### src/rtl/bar_handshake_pkg.sv
// rtl/bar_handshake_pkg.sv - shared types and lane constants for the handshake transmitter
package bar_handshake_pkg;

  localparam int LANES     = 4;
  localparam int LANE_PRI  = 0;
  localparam int LANE_ARR0 = 1;
  localparam int LANE_ARR1 = 2;
  localparam int LANE_ARR2 = 3;

  typedef struct packed {
    logic [4:0] in2;
    logic [4:0] in1;
    logic       flag;
  } payload_t;

  // Build a stored entry; the flag is captured at push so the head never recomputes it.
  function automatic payload_t make_payload(input logic [4:0] a, input logic [4:0] b);
    payload_t p;
    p.in2  = b;
    p.in1  = a;
    p.flag = |a;
    return p;
  endfunction

endpackage

### src/rtl/bar_handshake_tx_if.sv
// rtl/bar_handshake_tx_if.sv - upstream port plus four consumer lanes of the transmitter
interface bar_handshake_tx_if;

  logic       in_valid;
  logic       in_ready;
  logic [4:0] in1;
  logic [4:0] in2;

  logic [9:0] out_data;
  logic       out;

  logic       handshake_valid;
  logic       handshake_ready;
  logic       handshake_arr_0_valid;
  logic       handshake_arr_0_ready;
  logic       handshake_arr_1_valid;
  logic       handshake_arr_1_ready;
  logic       handshake_arr_2_valid;
  logic       handshake_arr_2_ready;

  modport master (
    input  in_valid, in1, in2,
    output in_ready,
    output out_data, out,
    output handshake_valid, handshake_arr_0_valid, handshake_arr_1_valid, handshake_arr_2_valid,
    input  handshake_ready, handshake_arr_0_ready, handshake_arr_1_ready, handshake_arr_2_ready
  );

  modport slave (
    output in_valid, in1, in2,
    input  in_ready,
    input  out_data, out,
    input  handshake_valid, handshake_arr_0_valid, handshake_arr_1_valid, handshake_arr_2_valid,
    output handshake_ready, handshake_arr_0_ready, handshake_arr_1_ready, handshake_arr_2_ready
  );

endinterface

### src/rtl/bar_handshake_fifo.sv
// rtl/bar_handshake_fifo.sv - payload FIFO with flush; count register separates full from empty
module bar_handshake_fifo
  import bar_handshake_pkg::*;
#(
  parameter int DEPTH = 4
) (
  input  logic     CLK,
  input  logic     ASYNCRESETN,
  input  logic     flush,
  input  logic     push,
  input  payload_t wdata,
  input  logic     pop,
  output logic     full,
  output logic     empty,
  output payload_t head
);

  localparam int AW = $clog2(DEPTH);

  logic [AW-1:0] wr_ptr;
  logic [AW-1:0] rd_ptr;
  logic [AW:0]   count;
  payload_t      mem [DEPTH];

  logic push_en;
  logic pop_en;

  // Flush overrides both sides; a full FIFO refuses push even if it pops this cycle.
  always_comb begin
    push_en = push & ~full & ~flush;
    pop_en  = pop & ~empty & ~flush;
  end

  // Pointer and occupancy state; pointers wrap naturally at DEPTH.
  always_ff @(posedge CLK or negedge ASYNCRESETN) begin
    if (!ASYNCRESETN) begin
      wr_ptr <= '0;
      rd_ptr <= '0;
      count  <= '0;
    end else if (flush) begin
      wr_ptr <= '0;
      rd_ptr <= '0;
      count  <= '0;
    end else begin
      if (push_en) wr_ptr <= wr_ptr + AW'(1);
      if (pop_en)  rd_ptr <= rd_ptr + AW'(1);
      case ({push_en, pop_en})
        2'b10:   count <= count + (AW+1)'(1);
        2'b01:   count <= count - (AW+1)'(1);
        default: count <= count;
      endcase
    end
  end

  // Storage needs no reset: the head is masked to zero whenever the FIFO is empty.
  always_ff @(posedge CLK) begin
    if (push_en) mem[wr_ptr] <= wdata;
  end

  // Status flags and zero-masked head entry.
  always_comb begin
    full  = (count == (AW+1)'(DEPTH));
    empty = (count == '0);
    head  = empty ? '0 : mem[rd_ptr];
  end

endmodule

### src/rtl/bar_handshake_tx.sv
// rtl/bar_handshake_tx.sv - buffers operand pairs and forks each entry to four ready/valid lanes
module bar_handshake_tx
  import bar_handshake_pkg::*;
#(
  parameter int DEPTH = 4,
  parameter int CNT_W = 8
) (
  input  logic               CLK,
  input  logic               ASYNCRESETN,
  input  logic               flush,
  bar_handshake_tx_if.master hs,
  output logic [CNT_W-1:0]   retired_count,
  output logic               empty
);

  logic             full;
  logic             retire;
  payload_t         head;
  logic [LANES-1:0] sent;
  logic [LANES-1:0] ready_vec;
  logic [LANES-1:0] valid_vec;
  logic [LANES-1:0] fire;

  bar_handshake_fifo #(.DEPTH(DEPTH)) u_fifo (
    .CLK         (CLK),
    .ASYNCRESETN (ASYNCRESETN),
    .flush       (flush),
    .push        (hs.in_valid & hs.in_ready),
    .wdata       (make_payload(hs.in1, hs.in2)),
    .pop         (retire),
    .full        (full),
    .empty       (empty),
    .head        (head)
  );

  // Upstream ready is gated by reset so nothing is offered while the block is held in reset.
  assign hs.in_ready = ASYNCRESETN & ~full;

  // Head payload is shared by every lane.
  assign hs.out_data = {head.in2, head.in1};
  assign hs.out      = head.flag;

  // Gather lane readies into a vector indexed by lane number.
  always_comb begin
    ready_vec            = '0;
    ready_vec[LANE_PRI]  = hs.handshake_ready;
    ready_vec[LANE_ARR0] = hs.handshake_arr_0_ready;
    ready_vec[LANE_ARR1] = hs.handshake_arr_1_ready;
    ready_vec[LANE_ARR2] = hs.handshake_arr_2_ready;
  end

  // A lane offers the head until it has taken it; the entry retires once all lanes have it.
  always_comb begin
    valid_vec = {LANES{~empty}} & ~sent;
    fire      = valid_vec & ready_vec;
    retire    = ~empty & ~flush & ((sent | fire) == {LANES{1'b1}});
  end

  // Drive lane valids out through the interface.
  always_comb begin
    hs.handshake_valid       = valid_vec[LANE_PRI];
    hs.handshake_arr_0_valid = valid_vec[LANE_ARR0];
    hs.handshake_arr_1_valid = valid_vec[LANE_ARR1];
    hs.handshake_arr_2_valid = valid_vec[LANE_ARR2];
  end

  // Record which lanes already took the head; cleared on retire, flush or reset.
  always_ff @(posedge CLK or negedge ASYNCRESETN) begin
    if (!ASYNCRESETN) begin
      sent <= '0;
    end else if (flush || retire) begin
      sent <= '0;
    end else begin
      sent <= sent | fire;
    end
  end

  // Count retired entries; flush does not touch this counter.
  always_ff @(posedge CLK or negedge ASYNCRESETN) begin
    if (!ASYNCRESETN) begin
      retired_count <= '0;
    end else if (retire) begin
      retired_count <= retired_count + CNT_W'(1);
    end
  end

endmodule

### src/flat_wrapper.sv
// flat-port wrapper written by rule: the top's interface ports become plain ports
module bar_handshake_tx_flat import bar_handshake_pkg::*;
#(
  parameter int DEPTH = 4,
  parameter int CNT_W = 8
)
  (CLK, ASYNCRESETN, flush, retired_count, empty, hs_in_valid, hs_in1, hs_in2, hs_in_ready, hs_out_data, hs_out, hs_handshake_valid, hs_handshake_arr_0_valid, hs_handshake_arr_1_valid, hs_handshake_arr_2_valid, hs_handshake_ready, hs_handshake_arr_0_ready, hs_handshake_arr_1_ready, hs_handshake_arr_2_ready);
  bar_handshake_tx_if hs_i ();
  input  logic CLK;
  input  logic ASYNCRESETN;
  input  logic flush;
  output logic [CNT_W-1:0] retired_count;
  output logic empty;
  input wire logic [$bits(hs_i.in_valid)-1:0] hs_in_valid;
  input wire logic [$bits(hs_i.in1)-1:0] hs_in1;
  input wire logic [$bits(hs_i.in2)-1:0] hs_in2;
  output wire logic [$bits(hs_i.in_ready)-1:0] hs_in_ready;
  output wire logic [$bits(hs_i.out_data)-1:0] hs_out_data;
  output wire logic [$bits(hs_i.out)-1:0] hs_out;
  output wire logic [$bits(hs_i.handshake_valid)-1:0] hs_handshake_valid;
  output wire logic [$bits(hs_i.handshake_arr_0_valid)-1:0] hs_handshake_arr_0_valid;
  output wire logic [$bits(hs_i.handshake_arr_1_valid)-1:0] hs_handshake_arr_1_valid;
  output wire logic [$bits(hs_i.handshake_arr_2_valid)-1:0] hs_handshake_arr_2_valid;
  input wire logic [$bits(hs_i.handshake_ready)-1:0] hs_handshake_ready;
  input wire logic [$bits(hs_i.handshake_arr_0_ready)-1:0] hs_handshake_arr_0_ready;
  input wire logic [$bits(hs_i.handshake_arr_1_ready)-1:0] hs_handshake_arr_1_ready;
  input wire logic [$bits(hs_i.handshake_arr_2_ready)-1:0] hs_handshake_arr_2_ready;
  assign hs_i.in_valid = hs_in_valid;
  assign hs_i.in1 = hs_in1;
  assign hs_i.in2 = hs_in2;
  assign hs_in_ready = hs_i.in_ready;
  assign hs_out_data = hs_i.out_data;
  assign hs_out = hs_i.out;
  assign hs_handshake_valid = hs_i.handshake_valid;
  assign hs_handshake_arr_0_valid = hs_i.handshake_arr_0_valid;
  assign hs_handshake_arr_1_valid = hs_i.handshake_arr_1_valid;
  assign hs_handshake_arr_2_valid = hs_i.handshake_arr_2_valid;
  assign hs_i.handshake_ready = hs_handshake_ready;
  assign hs_i.handshake_arr_0_ready = hs_handshake_arr_0_ready;
  assign hs_i.handshake_arr_1_ready = hs_handshake_arr_1_ready;
  assign hs_i.handshake_arr_2_ready = hs_handshake_arr_2_ready;
  bar_handshake_tx #(.DEPTH(DEPTH), .CNT_W(CNT_W)) u_core (.CLK(CLK), .ASYNCRESETN(ASYNCRESETN), .flush(flush), .hs(hs_i), .retired_count(retired_count), .empty(empty));
endmodule
### config.mk
export PLATFORM = asap7
export DESIGN_NAME = bar_handshake_tx_flat
export DESIGN_NICKNAME = d
export VERILOG_FILES = /design/src/rtl/bar_handshake_pkg.sv /design/src/rtl/bar_handshake_tx_if.sv /design/src/rtl/bar_handshake_fifo.sv /design/src/rtl/bar_handshake_tx.sv /design/src/flat_wrapper.sv
export SDC_FILE = /design/constraint.sdc
export NUM_CORES = 1
export LEC_CHECK = 0
export ABC_AREA = 1
export BUFFER_PORTS_ARGS = -buffer_cell BUFx4_ASAP7_75t_R
export CAP_MARGIN = 40
export CORE_ASPECT_RATIO = 0.8
export CORE_MARGIN = 1
export CORE_UTILIZATION = 53
export CORNER = TC
export CTS_CLUSTER_DIAMETER = 40
export DETAILED_ROUTE_END_ITERATION = 8
export PLACE_DENSITY = 0.78
export SLEW_MARGIN = 5
export SYNTH_ARGS = -nofsm -noshare
export SYNTH_HDL_FRONTEND = slang
export SYNTH_HIERARCHICAL = 1
export SYNTH_MINIMUM_KEEP_SIZE = 0
export SYNTH_SLANG_ARGS = --single-unit
### constraint.sdc
# times in ps, capacitances in fF
create_clock -name CLK -period 470 [get_ports CLK]
set_input_delay 47 -clock CLK [delete_from_list [all_inputs] [get_ports CLK]]
set_output_delay 47 -clock CLK [all_outputs]
set_load 0.5 [all_outputs]
==> flow_summary.yaml, run 1 <==
finish:
  area_delta_synth_final_pct: 14.24
  fin_nets: 418
  layout-drive-gt1-share: 0.3111
  utilization: 0.6342
  num_antenna_cells: 0
  stdcell_count: 465
  nFillCells: 470
status:
  status: "finished, final reports clean"
clock_tree:
  clk_path_buf_depth: 2
  post-cts-setup-buffer-count: 0
  hold_buffers: 1
  cts_tree: "done"
  cts_made_buffers: 9
  h-tree-depth: 3
  clkLatencyLatePin_ps: 61
  cts_root_buf: "BUFx2"
  clock_sinks: 63
  post_cts_resize_count: 0
  clk_pin_slew_ps: 32
synthesis:
  synth_cell_types: 31
  synth_compound_area_frac: 0.2699
  yosys.area_share.adder: 0
  synthArstFlopShare: 0.3016
  synthTopCellsByArea: "DFFHQNx1 27%, DFFASRHQNx1 15%, AO21x1 11%"
  synthXorXnorAreaFrac: 0.02383
  yosys-top-cells-count: "60 x AO21x1, 60 x NOR2x1, 44 x DFFHQNx1"
  synth-main-ff-cell: "DFFHQNx1"
  yosysWarningCount: 34
  netlist_instances: 342
  synth-seq-cells: 63
  synth_comb_area_leader: "compound AO/OA/AOI/OAI gates"
  synth_simple_gate_area_frac: 0.2058
  synth_area_per_cell_um2: 0.1377
  synth_top_cell_area_share: 0.2724
  yosysTopAreaCell: "DFFHQNx1"
  yosysSeqAreaShare: 0.4253
  syn_area_um2: 47.11
floorplan:
  die_h_um: 10.43
  dieWidth_um: 12.54
  rows: 30
  dieArea_um2: 130.8
  io_pins: 43
  core_um2: 84.86
  start_util: 0.5552
pwr:
  p_seq_frac: 0.457
  ir_drop_v: 0.003436
  internal_power_uw: 369.2
  pwr-share-comb: 0.330
  p_switching_uw: 155.1
  leakagePower_nw: 43.66
  switching_share: 0.2957
  power-per-cell-area_nw_per_um2: 9744
  power_frac_clock: 0.212
  power.total_uw: 524.3
critical_path:
  startpoint_type: "flip-flop"
  required_ps: 518
  crit_arrival_ps: 479
  path_delay_family: "simple AND/OR/NAND/NOR gates"
  cp_common_cell: "NAND2x1"
  reg2regPathDepth: 13
  path_cells: "INVx1 -> NOR2x1 -> INVx3 -> AO21x2 -> NAND3x2 -> NOR2x2 -> NAND2x1 -> AOI21x1 -> NAND2x1 -> OAI21x1 -> NAND2x1 -> OAI21x1 -> NOR2x1"
  critical_path_buf_inv_count: 2
  path_depth: 13
  endpoint_kind: "flip-flop"
  path_max_fanout: 11
  cp_slowest_stage_delay_ps: 84
  critPathKind: "reg -> reg"
  crit_slowest_cell: "DFFASRHQNx1"
place:
  dp_hpwl_um: 554.6
  dp_cells: 447
  gp_congestion: 0.5485
  port_buffers: 42
  place_ws_ps: 42.98
route:
  vias_per_cell: 6.555
  drcViolationCount: 0
  route.m3.wl_um: 367
  detail-route-antenna-nets: 0
  wirelength_m2_um: 347
  routed_wl_um: 797
  wl_m4_um: 55
  via_count: 3048
  drtPass1Iterations: 3
  drtIter0Drc: 39
  drt-wirelength-per-cell_um: 1.714
min_path:
  min_path_cells: 2
  hp-class: "in -> reg"
sta:
  fin_crit_ps: 430.3
  post-route-period-util: 0.9156
  finalHoldViolCount: 0
  relSlewSlack: 0.4362
  worst_pin_slew_ps: 180.4
  tns_ps: 0
  drv_slew: 0
  final.setup.worst_slack_ps: 39.66
  rsz0062_at_grt: "no"
  setup_violations: 0
  max_freq_ghz: 2.324
  finalClockSkew_ps: 6.178
global_route:
  grtUsageTotal: 0.07786
  grt_pass1_wl_mm: 1.322
  grt_pass1_vias: 2875
  grt_max_degree: 26
  gr-total-overflow: 0
run:
  drv_cap: 0
worst paths after layout:
| kind | start | to | slack [ps] |
|---|---|---|---|
| worst max-delay path | u_core/u_fifo/count[2] | u_core/u_fifo/count[2] | 40 |
| worst min-delay path | hs_in1[0] | u_core/u_fifo/mem[0][1] | 13 |
| worst max register to register | u_core/u_fifo/count[2] | u_core/u_fifo/count[2] | 40 |
| worst min register to register | u_core/retired_count[4] | u_core/retired_count[4] | 57 |
| max in group asynchronous | ASYNCRESETN | u_core/sent[1] | 428 |
| min in group asynchronous | ASYNCRESETN | u_core/retired_count[5] | 18 |
routing by layer:
metal | global-route usage | up-vias | share of wire
M1 | - | 1232 | -
M2 | 0.1814 | 1639 | 0.44
M3 | 0.1478 | 142 | 0.46
M4 | 0.02713 | 35 | 0.069
M5 | 0.02403 | 0 | 0.034
M6 | 0 | 0 | 0
M7 | 0 | - | 0
power by group through the flow:
stage	clock, mW	combinational, mW	sequential [mW]
floorplan	0	0.131	0.243
global placement	0	0.172	0.246
finish	0.111	0.173	0.240
global route	0.118	0.182	0.243
CTS	0.114	0.174	0.240
detailed placement	0	0.174	0.246
layout by cell type (no fill, tap or decap):
master and n:
NOR3x1 2, AND2x2 2, AO21x1 60, INVx3 2, INVx1 24, NOR2x1 60
XOR2x2 6, BUFx4f 3, BUFx3 2, NAND2x2 2, OR5x1 1, AND3x2 3
OA21x2 4, DFFASRHQNx1 19, BUFx4 42, INVx5 1, INVx4 2, TIEHIx1 19
NAND3x2 1, NAND3x1 2, BUFx2 13, XNOR2x2 1, NOR2x2 1, AND3x1 3
OAI21x1 15, OR3x1 6, NAND2x1 10, BUFx24 1, DFFHQNx1 44, AOI21x1 14
AO21x2 36, AND3x4 4
layout make-up:
type                       count  area [um2]  share of cell area
multi-input combinational    233       23.53              0.4373
sequential                    63       20.03              0.3723
timing repair buffer          46       4.607             0.08561
tap                           60       1.750             0.03251
clock buffer                  15       1.589             0.02953
inverter                      28       1.400             0.02601
tie                           19      0.8311             0.01544
clock inverter                 1     0.07290            0.001355
state kept, by name (all words and copies together) (netlist names):
register              flops
u_core/u_fifo/count       3
u_core/sent               4
u_core/u_fifo/rd_ptr      2
u_core/u_fifo/mem        44
u_core/retired_count      8
u_core/u_fifo/wr_ptr      2
logic make-up (layout without fill, tap and decap cells):
logic type | count (synthesis) | in the layout
buffers and inverters | 44 | 90
xor gates and xnor gates | 7 | 7
AOI/OAI and AO/OA | 129 | 129
other | 2 | 19
DFF | 63 | 63
and+or+nand+nor | 97 | 97
through the flow:
step	area (um2)	hold slack, ps
final	53.81	13.42
after floorplan	47.85	25.84
after detailed placement	52.01	57.97
after global placement	52.01	57.56
after CTS	53.74	0.02384
after global routing	53.81	7.674
Power figures use the tool's default switching activity.
==> run 2: changes to the inputs <==
--- a/config.mk
+++ b/config.mk
@@ -8,7 +8,7 @@
 export ABC_AREA = 1
 export BUFFER_PORTS_ARGS = -buffer_cell BUFx4_ASAP7_75t_R
 export CAP_MARGIN = 40
-export CORE_ASPECT_RATIO = 0.8
+export CORE_ASPECT_RATIO = 0.7
 export CORE_MARGIN = 1
 export CORE_UTILIZATION = 53
 export CORNER = TC
@@ -21,3 +21,4 @@
 export SYNTH_HIERARCHICAL = 1
 export SYNTH_MINIMUM_KEEP_SIZE = 0
 export SYNTH_SLANG_ARGS = --single-unit
+export TNS_END_PERCENT = 1
==> flow_summary.yaml, run 2 (synthesized netlist as in run 1, its figures left out) <==
status:
  status: "finished, final reports clean"
sta:
  rsz0062_at_grt: "no"
  finalClockSkew_ps: 4.498
  drv_slew: 0
  relSlewSlack: 0.4383
  setup_violations: 0
  finalHoldViolCount: 0
  worst_pin_slew_ps: 179.7
  fin_hold_ws_ps: 14.85
  max_freq_ghz: 2.317
  fin_crit_ps: 431.5
  tns_ps: 0
  post-route-period-util: 0.9182
  final.setup.worst_slack_ps: 38.45
pwr:
  internal_power_uw: 376.7
  switching_share: 0.2947
  power_frac_clock: 0.226
  power.total_uw: 534.2
  ir_drop_v: 0.004178
  p_switching_uw: 157.4
  p_seq_frac: 0.450
  pwr-share-comb: 0.325
  leakagePower_nw: 43.89
  power-per-cell-area_nw_per_um2: 9927
place:
  gp_congestion: 0.5413
  port_buffers: 42
  place_ws_ps: 43.06
  dp_hpwl_um: 548.9
route:
  drtIter0Drc: 65
  wl_m4_um: 75
  vias_per_cell: 6.685
  via_count: 3082
  drtPass1Iterations: 2
  route.m3.wl_um: 343
  detail-route-antenna-nets: 0
  wirelength_m2_um: 367
  drcViolationCount: 0
  routed_wl_um: 812
  drt-wirelength-per-cell_um: 1.761
  dr.max_layer_used: "M5"
critical_path:
  critical_path_buf_inv_count: 2
  startpoint_type: "flip-flop"
  critPathKind: "reg -> reg"
  required_ps: 515
  path_max_fanout: 11
  crit_slowest_cell: "DFFASRHQNx1"
  path_cells: "INVx1 -> NOR2x1 -> INVx3 -> AO21x2 -> NAND3x2 -> NOR2x2 -> NAND2x1 -> AOI21x1 -> NAND2x1 -> OAI21x1 -> NAND2x1 -> OAI21x1 -> NOR2x1"
  cp_common_cell: "NAND2x1"
  cp_slowest_stage_delay_ps: 80
  endpoint_kind: "flip-flop"
  path_delay_family: "simple AND/OR/NAND/NOR gates"
  crit_arrival_ps: 477
finish:
  area_delta_synth_final_pct: 14.24
  largest_reg_flops: 44
  num_antenna_cells: 0
  layout-drive-gt1-share: 0.3111
  reg_top3: "u_core/u_fifo/mem: 44 flops, u_core/retired_count: 8 flops, u_core/sent: 4 flops"
  fin_nets: 418
  utilization: 0.6338
  final_cell_mix: "60 x NOR2x1, 60 x AO21x1, 51 x BUFx4, 44 x DFFHQNx1, 36 x AO21x2"
  regMostFlops: "u_core/u_fifo/mem"
clock_tree:
  clock_sinks: 63
  clk_pin_slew_ps: 23
  clkLatencyLatePin_ps: 62
  post-cts-setup-buffer-count: 0
  h-tree-depth: 3
  cts_root_buf: "BUFx4"
  cts_made_buffers: 9
  cts_tree: "done"
  clk_path_buf_depth: 2
  post_cts_resize_count: 0
min_path:
  hp-class: "in -> reg"
global_route:
  grtUsageTotal: 0.07937
  grt_pass1_wl_mm: 1.326
  grt_max_degree: 26
  gr-total-overflow: 0
  grt_pass1_vias: 2796
floorplan:
  dieArea_um2: 131.2
  dieWidth_um: 13.27
  die_h_um: 9.888
  rows: 28
  start_util: 0.5548
  core_um2: 84.91
  io_pins: 43
run:
  drv_cap: 0
## run 2: changes by cell type in the layout (fill, tap and decap cells not counted)
| cell | previous run | this run |
|---|---|---|
| INVx3 | 2 | 3 |
| BUFx2 | 13 | 3 |
| BUFx4 | 42 | 51 |
| BUFx4f | 3 | 2 |
| BUFx10 | 0 | 2 |
| BUFx24 | 1 | 0 |
## run 2: timing repair
item,4_1_cts,5_1_grt
hold buffers,1,1
hold endpoints to repair,19,2
setup endpoints to repair,0,0
## run 2: through the flow
step	std cells	instance area [um2]
2_1_floorplan	359	47.85
3_3_place_gp	443	51.89
3_5_place_dp	443	51.89
4_1_cts	460	53.74
5_1_grt	461	53.81
6_report	461	53.81
## run 2: routing by layer
layer  track usage  vias to the layer above
M1               -                     1232
M2          0.2007                     1658
M3          0.1319                      159
M4         0.03756                       33
M5         0.02145                        0
M6               0                        0
M7               0                        -
## run 2: path summary, 6_finish.rpt
check | start | end | slack (ps) | cells past startpoint
max | u_core/u_fifo/count[2] | u_core/u_fifo/count[2] | 38 | 13
min | hs_in2[3] | u_core/u_fifo/mem[3][9] | 15 | 2
max reg2reg | u_core/u_fifo/count[2] | u_core/u_fifo/count[2] | 38 | 13
min reg2reg | u_core/retired_count[4] | u_core/retired_count[4] | 56 | 1
max in group asynchronous | ASYNCRESETN | u_core/u_fifo/count[1] | 428 | 3
min in group asynchronous | ASYNCRESETN | u_core/retired_count[5] | 18 | 3
## run 2: cell type report
type | count | area [um2]
well taps | 56 | 1.633
inverters | 28 | 1.400
repair buffers | 46 | 4.607
clock buffers | 14 | 1.633
clock inverters | 2 | 0.1458
multi-input cells | 233 | 23.53
tie cells | 19 | 0.8311
fillers | 425 | 31.10
flip-flops and latches | 63 | 20.03
## run 2: power groups by stage
stage	logic, mW	clock network [mW]	registers, mW
detailed placement	0.173	0	0.246
CTS	0.174	0.122	0.240
floorplan	0.131	0	0.243
global placement	0.172	0	0.246
global route	0.183	0.127	0.243
finish	0.173	0.121	0.240
==> run 3: changes to the inputs <==
--- a/config.mk
+++ b/config.mk
@@ -5,7 +5,6 @@
 export SDC_FILE = /design/constraint.sdc
 export NUM_CORES = 1
 export LEC_CHECK = 0
-export ABC_AREA = 1
 export BUFFER_PORTS_ARGS = -buffer_cell BUFx4_ASAP7_75t_R
 export CAP_MARGIN = 40
 export CORE_ASPECT_RATIO = 0.7
@@ -14,7 +13,9 @@
 export CORNER = TC
 export CTS_CLUSTER_DIAMETER = 40
 export DETAILED_ROUTE_END_ITERATION = 8
+export HOLD_SLACK_MARGIN = 10.0
 export PLACE_DENSITY = 0.78
+export SKIP_CTS_REPAIR_TIMING = 1
 export SLEW_MARGIN = 5
 export SYNTH_ARGS = -nofsm -noshare
 export SYNTH_HDL_FRONTEND = slang
==> flow_summary.yaml, run 3 <==
synthesis:
  yosys-top-cells-count: "63 x INVx1, 46 x AND3x1, 44 x DFFHQNx1"
  syn_area_um2: 46.92
  netlist_instances: 369
  synth-seq-cells: 63
  synthArstFlopShare: 0.3016
  yosysTopAreaCell: "DFFHQNx1"
  synth_area_per_cell_um2: 0.1271
  yosysSeqAreaShare: 0.4270
  synth_cell_types: 33
  synthTopCellsByArea: "DFFHQNx1 27%, DFFASRHQNx1 15%, AND3x1 8.6%"
  yosysMostFrequentCell: "INVx1"
  synth_top_cell_area_share: 0.2735
  synth-main-ff-cell: "DFFHQNx1"
  yosysWarningCount: 34
pwr:
  p_seq_frac: 0.505
  p_switching_uw: 99.07
  power-per-cell-area_nw_per_um2: 6967
  ir_drop_v: 0.002881
  leakagePower_nw: 48.23
  internal_power_uw: 274.4
  switching_share: 0.2652
  pwr-share-comb: 0.192
  power_frac_clock: 0.303
finish:
  largest_reg_flops: 44
  design_area_um2: 53.61
  layout_commonest_cell: "INVx1"
  nFillCells: 446
  fin_nets: 441
  layout-drive-gt1-share: 0.3855
  num_antenna_cells: 0
  stdcell_count: 484
  regMostFlops: "u_core/u_fifo/mem"
  reg_top3: "u_core/u_fifo/mem: 44 flops, u_core/retired_count: 8 flops, u_core/sent: 4 flops"
  final_cell_mix: "63 x INVx1, 51 x BUFx4, 46 x AND3x1, 44 x DFFHQNx1, 30 x AO21x2"
  area_delta_synth_final_pct: 14.26
  utilization: 0.6344
sta:
  post-route-period-util: 0.8679
  drv_slew: 0
  rsz0062_at_grt: "no"
  max_freq_ghz: 2.451
  fin_crit_ps: 407.9
  tns_ps: 0
  finalHoldViolCount: 0
  finalClockSkew_ps: 3.746
  setup_violations: 0
  worst_pin_slew_ps: 145.8
  relSlewSlack: 0.5444
floorplan:
  core_um2: 84.51
  rows: 28
  start_util: 0.5552
  die_h_um: 9.871
  dieArea_um2: 130.7
  dieWidth_um: 13.25
  io_pins: 43
clock_tree:
  cts_made_buffers: 9
  clkLatencyLatePin_ps: 62
  h-tree-depth: 3
  clk_pin_slew_ps: 21
  clock_sinks: 63
  cts_root_buf: "BUFx4"
  clk_path_buf_depth: 2
  cts_tree: "done"
min_path:
  min_path_cells: 3
  hp-class: "in -> reg"
route:
  drcViolationCount: 0
  drtPass1Iterations: 3
  drt-wirelength-per-cell_um: 1.822
  vias_per_cell: 6.775
  wirelength_m2_um: 371
  drtIter0Drc: 87
  routed_wl_um: 882
  via_count: 3279
  dr.max_layer_used: "M5"
  route.m3.wl_um: 394
  detail-route-antenna-nets: 0
  wl_m4_um: 88
critical_path:
  reg2regPathDepth: 10
  path_delay_family: "simple AND/OR/NAND/NOR gates"
  required_ps: 513
  crit_slowest_cell: "DFFASRHQNx1"
  path_max_fanout: 8
  startpoint_type: "flip-flop"
  endpoint_kind: "flip-flop"
  critical_path_buf_inv_count: 2
  path_cells: "NAND3x1 -> INVx1 -> OR2x2 -> AO221x1 -> OR3x2 -> INVx2 -> NOR2x1 -> NAND2x1 -> OR3x1 -> AND4x1"
  critPathKind: "reg -> reg"
  crit_arrival_ps: 451
  path_depth: 10
  cp_slowest_stage_delay_ps: 87
global_route:
  grt_pass1_wl_mm: 1.411
  grt_pass1_vias: 3002
  grt_max_degree: 30
  grtUsageTotal: 0.08526
  gr-total-overflow: 0
place:
  gp_congestion: 0.5539
  dp_cells: 465
  dpl-instance-area_um2: 51.74
  dp_hpwl_um: 600.2
  port_buffers: 42
status:
  status: "finished, final reports clean"
run:
  drv_cap: 0
[run 3: cell count changes after synthesis, sizes merged, moves of 3 or more]
cell   delta
NOR2     -53
OAI21    -13
INV      +37
NAND2    +19
OR2       +3
AND3     +36
OA211    +25
AO21     -50
BUF       +7
AND2     +10
OA21     +13
AOI21    -12
XOR2      -5
XNOR2     +6
[run 3: final timing paths]
kind	start	to	slack [ps]
worst max-delay path	u_core/u_fifo/count[0]	u_core/u_fifo/count[2]	62
worst min-delay path	flush	u_core/u_fifo/rd_ptr[0]	24
worst max register to register	u_core/u_fifo/count[0]	u_core/u_fifo/count[2]	62
worst min register to register	u_core/u_fifo/mem[1][2]	u_core/u_fifo/mem[1][2]	65
max in group asynchronous	ASYNCRESETN	u_core/sent[2]	412
min in group asynchronous	ASYNCRESETN	u_core/u_fifo/wr_ptr[0]	30
[run 3: logic make-up after synthesis]
family	count (synthesis)	synth area share
buf+inv	88	0.1094
simple gates	115	0.2265
xor+xnor	8	0.02797
flops	63	0.4270
other cells	2	0.001865
compound gates	93	0.2073
[run 3: stage by stage]
step                      hold WS (ps)  worst slack [ps]  power [mW]
after floorplan                  25.84             40.91      0.2503
after global placement           57.28             75.80      0.2640
after detailed placement         58.29             68.87      0.2649
after CTS                       -12.62             65.09      0.3742
after global routing             21.13             51.42      0.3842
final                            24.43             62.08      0.3735
[run 3: worst min-delay path, cell delays in order]
cell and delay [ps]:
BUFx2 13, BUFx4 27, NOR3x1 12
[run 3: metal layers]
layer / global-route usage / vias to the layer above
M3: 0.1531 / 204
M1: - / 1295
M5: 0.02785 / 0
M7: 0 / -
M2: 0.2079 / 1743
M4: 0.03125 / 37
M6: 0 / 0
[run 3: cell type report]
| cell class | count | area (um2) | share of cell area |
|---|---|---|---|
| inverters | 65 | 2.887 | 0.05385 |
| clock buffers | 14 | 1.502 | 0.02801 |
| flip-flops and latches | 63 | 20.03 | 0.3737 |
| repair buffers | 49 | 4.913 | 0.09165 |
| tie cells | 19 | 0.8311 | 0.01550 |
| clock inverters | 2 | 0.1458 | 0.002720 |
| multi-input cells | 216 | 21.67 | 0.4041 |
| well taps | 56 | 1.633 | 0.03046 |
[run 3: power by group through the flow]
stage          clock, mW  sequential, mW  combinational (mW)
2_1_floorplan          0           0.193              0.0573
3_3_place_gp           0           0.194              0.0700
3_5_place_dp           0           0.194              0.0706
4_1_cts            0.114           0.189              0.0712
5_1_grt            0.119           0.190              0.0753
6_report           0.113           0.189              0.0718
